### config.mk
export PLATFORM = ihp-sg13g2
export DESIGN_NAME = feed_pkt_buffer
export DESIGN_NICKNAME = d
export VERILOG_FILES = /design/src/rtl/feed_pkt_buffer.sv
export SDC_FILE = /design/constraint.sdc
export NUM_CORES = 2
export LEC_CHECK = 0
export ABC_CLOCK_PERIOD_IN_PS = 2450
export BUFFER_PORTS_ARGS = -buffer_cell sg13g2_buf_2
export CAP_MARGIN = 15
export CORE_UTILIZATION = 40
export CTS_BUF_LIST = sg13g2_buf_8
export CTS_CLUSTER_DIAMETER = 80
export DETAILED_ROUTE_END_ITERATION = 12
export GPL_TIMING_DRIVEN = 1
export REMOVE_ABC_BUFFERS = 1
export SETUP_SLACK_MARGIN = 0.02
export SLEW_MARGIN = 20
export SYNTH_ARGS = -nofsm -noshare
export SYNTH_HDL_FRONTEND = slang
export SYNTH_MEMORY_MAX_BITS = 65536
export SYNTH_SLANG_ARGS = --single-unit
### constraint.sdc
create_clock -name clk -period 2.45 [get_ports clk]
set_input_delay 0.49 -clock clk [delete_from_list [all_inputs] [get_ports clk]]
set_output_delay 0.49 -clock clk [all_outputs]
set_load 0.02 [all_outputs]
### src/rtl/feed_pkt_buffer.sv
// Store-and-forward packet buffer: beats are written speculatively, committed on a clean eop and
// rolled back on error, overflow or abort; committed beats leave through an output register plus skid.
module feed_pkt_buffer #(
   parameter int DATA_W  = 64,
   parameter int EMPTY_W = 3,
   parameter int DEPTH   = 64,
   parameter int CNT_W   = 16
) (
   input  logic               clk,
   input  logic               reset,
   output logic               in_ready,
   input  logic               in_valid,
   input  logic               in_startofpacket,
   input  logic               in_endofpacket,
   input  logic [DATA_W-1:0]  in_data,
   input  logic [EMPTY_W-1:0] in_empty,
   input  logic               in_error,
   input  logic               out_ready,
   output logic               out_valid,
   output logic               out_startofpacket,
   output logic               out_endofpacket,
   output logic [DATA_W-1:0]  out_data,
   output logic [EMPTY_W-1:0] out_empty,
   output logic               out_error,
   output logic [CNT_W-1:0]   pkt_count,
   output logic [CNT_W-1:0]   drop_count
);
   localparam int AW = $clog2(DEPTH);
   localparam int PW = AW + 1;
   localparam int EW = DATA_W + EMPTY_W + 1;

   typedef enum logic [1:0] {IDLE, ACCEPT, DISCARD} wr_state_e;

   function automatic logic [CNT_W-1:0] sat_add(input logic [CNT_W-1:0] a, input logic [1:0] b);
      logic [CNT_W:0] s;
      s = {1'b0, a} + {{(CNT_W-1){1'b0}}, b};
      return s[CNT_W] ? '1 : s[CNT_W-1:0];
   endfunction

   logic [EW-1:0]    mem_q [DEPTH];
   wr_state_e        state_q, state_d;
   logic [PW-1:0]    wr_ptr_q, wr_ptr_d, wr_commit_q, wr_commit_d, rd_ptr_q, base;
   logic             orphan_q, orphan_d, in_ready_q;
   logic [CNT_W-1:0] drop_count_q, pkt_count_q;
   logic [1:0]       drop_inc;
   logic             beat, starts, takes, full, wr_en;

   // Write side: a sop always restarts at the last commit point, so an abort needs no extra rollback.
   always_comb begin
      beat        = in_valid & in_ready_q;
      starts      = beat & in_startofpacket;
      takes       = starts | (beat & (state_q == ACCEPT));
      base        = (state_q == ACCEPT && !in_startofpacket) ? wr_ptr_q : wr_commit_q;
      full        = (base - rd_ptr_q) == PW'(DEPTH);
      wr_en       = takes & !full & !in_error;
      state_d     = state_q;
      wr_ptr_d    = wr_ptr_q;
      wr_commit_d = wr_commit_q;
      orphan_d    = orphan_q;
      drop_inc    = 2'd0;
      if (starts && state_q == ACCEPT) drop_inc = drop_inc + 2'd1;
      if (starts && orphan_q) begin
         drop_inc = drop_inc + 2'd1;
         orphan_d = 1'b0;
      end
      if (beat && !in_startofpacket && state_q == IDLE) begin
         if (in_endofpacket) begin
            drop_inc = drop_inc + 2'd1;
            orphan_d = 1'b0;
         end else begin
            orphan_d = 1'b1;
         end
      end
      if (takes) begin
         if (!wr_en) begin
            wr_ptr_d = wr_commit_q;
            drop_inc = drop_inc + 2'd1;
            state_d  = in_endofpacket ? IDLE : DISCARD;
         end else begin
            wr_ptr_d = base + PW'(1);
            if (in_endofpacket) begin
               wr_commit_d = base + PW'(1);
               state_d     = IDLE;
            end else begin
               state_d = ACCEPT;
            end
         end
      end else if (beat && state_q == DISCARD && in_endofpacket) begin
         state_d = IDLE;
      end
   end

   always_ff @(posedge clk) begin
      if (reset) begin
         state_q      <= IDLE;
         wr_ptr_q     <= '0;
         wr_commit_q  <= '0;
         orphan_q     <= 1'b0;
         in_ready_q   <= 1'b0;
         drop_count_q <= '0;
      end else begin
         state_q      <= state_d;
         wr_ptr_q     <= wr_ptr_d;
         wr_commit_q  <= wr_commit_d;
         orphan_q     <= orphan_d;
         in_ready_q   <= 1'b1;
         drop_count_q <= sat_add(drop_count_q, drop_inc);
      end
   end

   always_ff @(posedge clk) begin
      if (wr_en) mem_q[base[AW-1:0]] <= {in_endofpacket, in_empty, in_data};
   end

   // Read side: beat layout is {sop, eop, empty, data}; the skid absorbs the read in flight during a stall.
   logic [EW:0]   out_beat_q, skid_beat_q;
   logic          out_vld_q, skid_vld_q, sop_next_q, rd_en, out_free;
   logic [EW-1:0] rd_entry;

   assign rd_entry = mem_q[rd_ptr_q[AW-1:0]];
   assign rd_en    = (rd_ptr_q != wr_commit_q) & !skid_vld_q;
   assign out_free = !out_vld_q | out_ready;

   always_ff @(posedge clk) begin
      if (reset) begin
         rd_ptr_q    <= '0;
         sop_next_q  <= 1'b1;
         out_vld_q   <= 1'b0;
         out_beat_q  <= '0;
         skid_vld_q  <= 1'b0;
         skid_beat_q <= '0;
         pkt_count_q <= '0;
      end else begin
         if (rd_en) begin
            rd_ptr_q   <= rd_ptr_q + PW'(1);
            sop_next_q <= rd_entry[EW-1];
         end
         if (out_free) begin
            if (skid_vld_q) begin
               out_beat_q <= skid_beat_q;
               out_vld_q  <= 1'b1;
               skid_vld_q <= 1'b0;
            end else if (rd_en) begin
               out_beat_q <= {sop_next_q, rd_entry};
               out_vld_q  <= 1'b1;
            end else begin
               out_vld_q <= 1'b0;
            end
         end else if (rd_en) begin
            skid_beat_q <= {sop_next_q, rd_entry};
            skid_vld_q  <= 1'b1;
         end
         if (out_vld_q && out_ready && out_beat_q[EW-1]) pkt_count_q <= pkt_count_q + CNT_W'(1);
      end
   end

   assign in_ready          = in_ready_q;
   assign out_valid         = out_vld_q;
   assign out_startofpacket = out_beat_q[EW];
   assign out_endofpacket   = out_beat_q[EW-1];
   assign out_empty         = out_beat_q[DATA_W +: EMPTY_W];
   assign out_data          = out_beat_q[DATA_W-1:0];
   assign out_error         = 1'b0;
   assign pkt_count         = pkt_count_q;
   assign drop_count        = drop_count_q;
endmodule

==> impl_results.md <==
* Final Max Tran Viols at 0
* Area occupied by multi-input gates at between 100000 and 150000 um2
* Synth Flop Type: dfrbpq_1
* Worst IR Drop VDD at 0.0148 V
* Clk slew on worst S/H paths at about 0.030 ns
* Largest net degree at the start of global routing at 17
* Routed wire length at ~860 mm
* Final setup vio count at 0
* Die height at ~1 mm
* Unrepaired setup endpoints after global routing: true
* Metal3 WL post-DR at between 400 and 500 mm
* DRT antenna net count at 0
* Io pins at about 180
* CTS Buf Count at just under 800
* Fin crit period at around 2.4 ns
* Initial antenna violation count at 28
* N_taps at 0
* Area growth from synthesis to layout at 20.8%
* Reg2Reg Depth at 15
* Final hold vios at 0
* P_leak at approximately 35000 nW
* Finished Core Util at around half
* GRT Resource Usage Total at 10.3%
* Ys Warns at 1
* Synth cell types at 41
* Commonest non-fill, non-tap cells in the layout: tiehi, dfrbpq_1, mux2_1
* Crit end category: flop
* Initial drt markers at 5432
* Placer Congestion at about 0.46
* Register bit total from synthesis at 4556
* Register area at 223000 um2
* Final setup skew at between 0.03 and 0.04 ns
* Fin area at about 470000 um2
* DP Area at 442000 um2
* Critical path startpoint: state_q[1]
* R2R setup slack at 0.001 ns
* GR Overflow Total at 0
* Reg2reg start: state_q[1]
* Sink Count at 4556
* Clock Latency Late Sink at approximately 0.69 ns
* Crit share post-route at between 90% and 100%
* Relative slew margins at between 70% and 80%
* Total core area at around 970000 um2
* Worst R2R End: mem_q[18][11]
* Power density over cell area at between 300 and 400 nW/um2
* WS Path Type: flop to flop
* Final Power at around 160 mW
* Clk root buf: buf_8
* Die area at 1040000 um2
* First-pass GRT wire length at about 1200 mm
* Hold Path Class: input port to flop
* Post-Syn Area at approximately 390000 um2
* WL per Instance at ~43 um
* Drt first pass iters at 5
* Buffers on Ports at roughly 180
* FILL cells at 50900
* Status: finished, violations left
* Die X at around 1.0 mm
* Max-fanout violation count at 5
* Routed vias at around 120k
* Metal4 WL at about 11 mm
* Post-layout nets at around 20000
* CP Max Fanout at 8
* Failing checks: max-fanout violations
* Routed vias/inst at between 6 and 7
* # DRC at 0
* Average size of a mapped cell at 29.8 um2
* Req. time, crit path at about 3.0 ns
* Clock Tree Buf Depth at 5
* Critical path endpoint: mem_q[18][11]
* H-tree levels at 7
* Most common cell after layout, fill and taps aside: tiehi
* WL Metal2 at ~430 mm
* Rows at 260
* Critical path arrival at 3.01 ns
* Max-Cap Viols at 0
* Layout cell share with drive strength beyond 1 at a little over an eighth
* CTS tree: done
* Fmax at between 400 and 500 MHz
* Syn Inst Count at ~13000
* Number of global-route vias before repair at roughly 130k
* CP startpoint kind: flop
* Initial core utilization at approximately two fifths
* Detailed Place HPWL at ~660 mm
* Worst-margin pin slew at 0.554 ns
* Seq/Total Area, Yosys at a little under three fifths
[power breakdown]
part,internal [mW],switching (mW),total (mW)
clock network,25.4,20.2,45.6
registers,102,0.419,102
logic,6.66,6.54,13.2
[through the flow]
step	worst slack, ns	setup TNS (ns)	std cells	hold slack [ns]
after global placement	-0.481	-1067.11	19000	0.287
after global routing	-0.217	-238.73	20100	0.00371
after CTS	0.0203	0	19900	0.000517
after detailed placement	-0.385	-665.52	19000	0.291
final	0.00101	0	20100	0.181
after floorplan	-31.96	-	16100	0.272
[worst min-delay path by stage]
stage / to / start / depth (start not counted)
final: mem_q[17][11] / in_data[11] / 2
after detailed placement: skid_beat_q[68] / skid_beat_q[68] / 2
after CTS: mem_q[3][57] / in_data[57] / 2
after floorplan: skid_beat_q[0] / skid_beat_q[0] / 2
after global placement: skid_beat_q[17] / skid_beat_q[17] / 2
after global routing: mem_q[17][11] / in_data[11] / 2
[kinds of logic (layout without fill, tap and decap cells)]
group                  count (synthesis)  in the layout  share of synthesized area, %
AND/OR/NAND/NOR                      636            636                          1.41
buffers and inverters               1603           4101                          6.05
AO/OA/AOI/OAI                        463            463                          1.11
other                                  2           4562                       0.00372
multiplexers                        5791           5791                          34.0
flip-flops                          4556           4556                          57.3
XOR/XNOR                              34             34                         0.127
[state kept, by name, indices dropped and copies added (netlist names), 2 cells and up, named ones only]
| register | count |
|---|---|
| pkt_count | 16 |
| out_beat_q | 69 |
| skid_beat_q | 69 |
| wr_ptr_q | 7 |
| drop_count | 16 |
| state_q | 2 |
| wr_commit_q | 7 |
| mem_q | 4352 |
| rd_ptr_q | 7 |
[critical path: stages (launching register included)]
cell      delay, ns
dfrbpq_2       0.19
nand2b_2       0.17
buf_2          0.12
o21ai_1        0.11
and3_1         0.18
nor3_2         0.06
a21o_2         0.21
nor3_2         0.16
buf_1          0.12
nand3_1        0.11
buf_8          0.13
nor2_2         0.11
buf_8          0.14
buf_8          0.13
buf_1          0.18
mux2_1         0.20
[cell usage after synthesis (12+ instances only)]
master	instances	area (um2)
inv_1	24	131
a21oi_1	277	2510
a22oi_1	12	130
buf_8	339	8000
xnor2_1	23	334
buf_1	923	6700
buf_2	133	1210
mux4_1	1381	52600
nand2b_1	42	381
nand3_1	27	245
o21ai_1	150	1360
nor2_2	49	533
and2_1	14	127
nand4_1	14	152
a221oi_1	13	189
nor2b_1	109	989
buf_4	25	363
mux2_1	4408	80000
nor2_1	93	675
nor3_1	18	163
buf_16	158	7170
dfrbpq_1	4556	223000
nand2_1	220	1600
[cell type report]
type                            instances  share of cell area (%)
Sequential cell                      4556                    47.4
Multi-Input combinational cell       6924                    30.4
Timing Repair Buffer                 3205                    10.9
Tie cell                             4557                    7.03
Clock buffer                          841                    4.21
Clock inverter                         30                  0.0605
Inverter                               25                  0.0293
Antenna cell                            5                 0.00578
[per-layer routing]
layer	track usage, %	vias to the layer above	share of wire (%)
Metal3	18.8	1082	49
Metal2	22.6	57600	50
Metal1	-	63000	-
Metal5	0.00481	-	0.059
Metal4	0.200	46	1.3
[timing repair]
item                       4_1_cts  5_1_grt
hold buffers                    63        5
pin swaps                        6       48
hold endpoints to repair       258       11
setup buffers                    8      236
setup endpoints to repair      549     3581
resized for setup               19      382
Note: power is estimated with default switching activity, not from simulation.
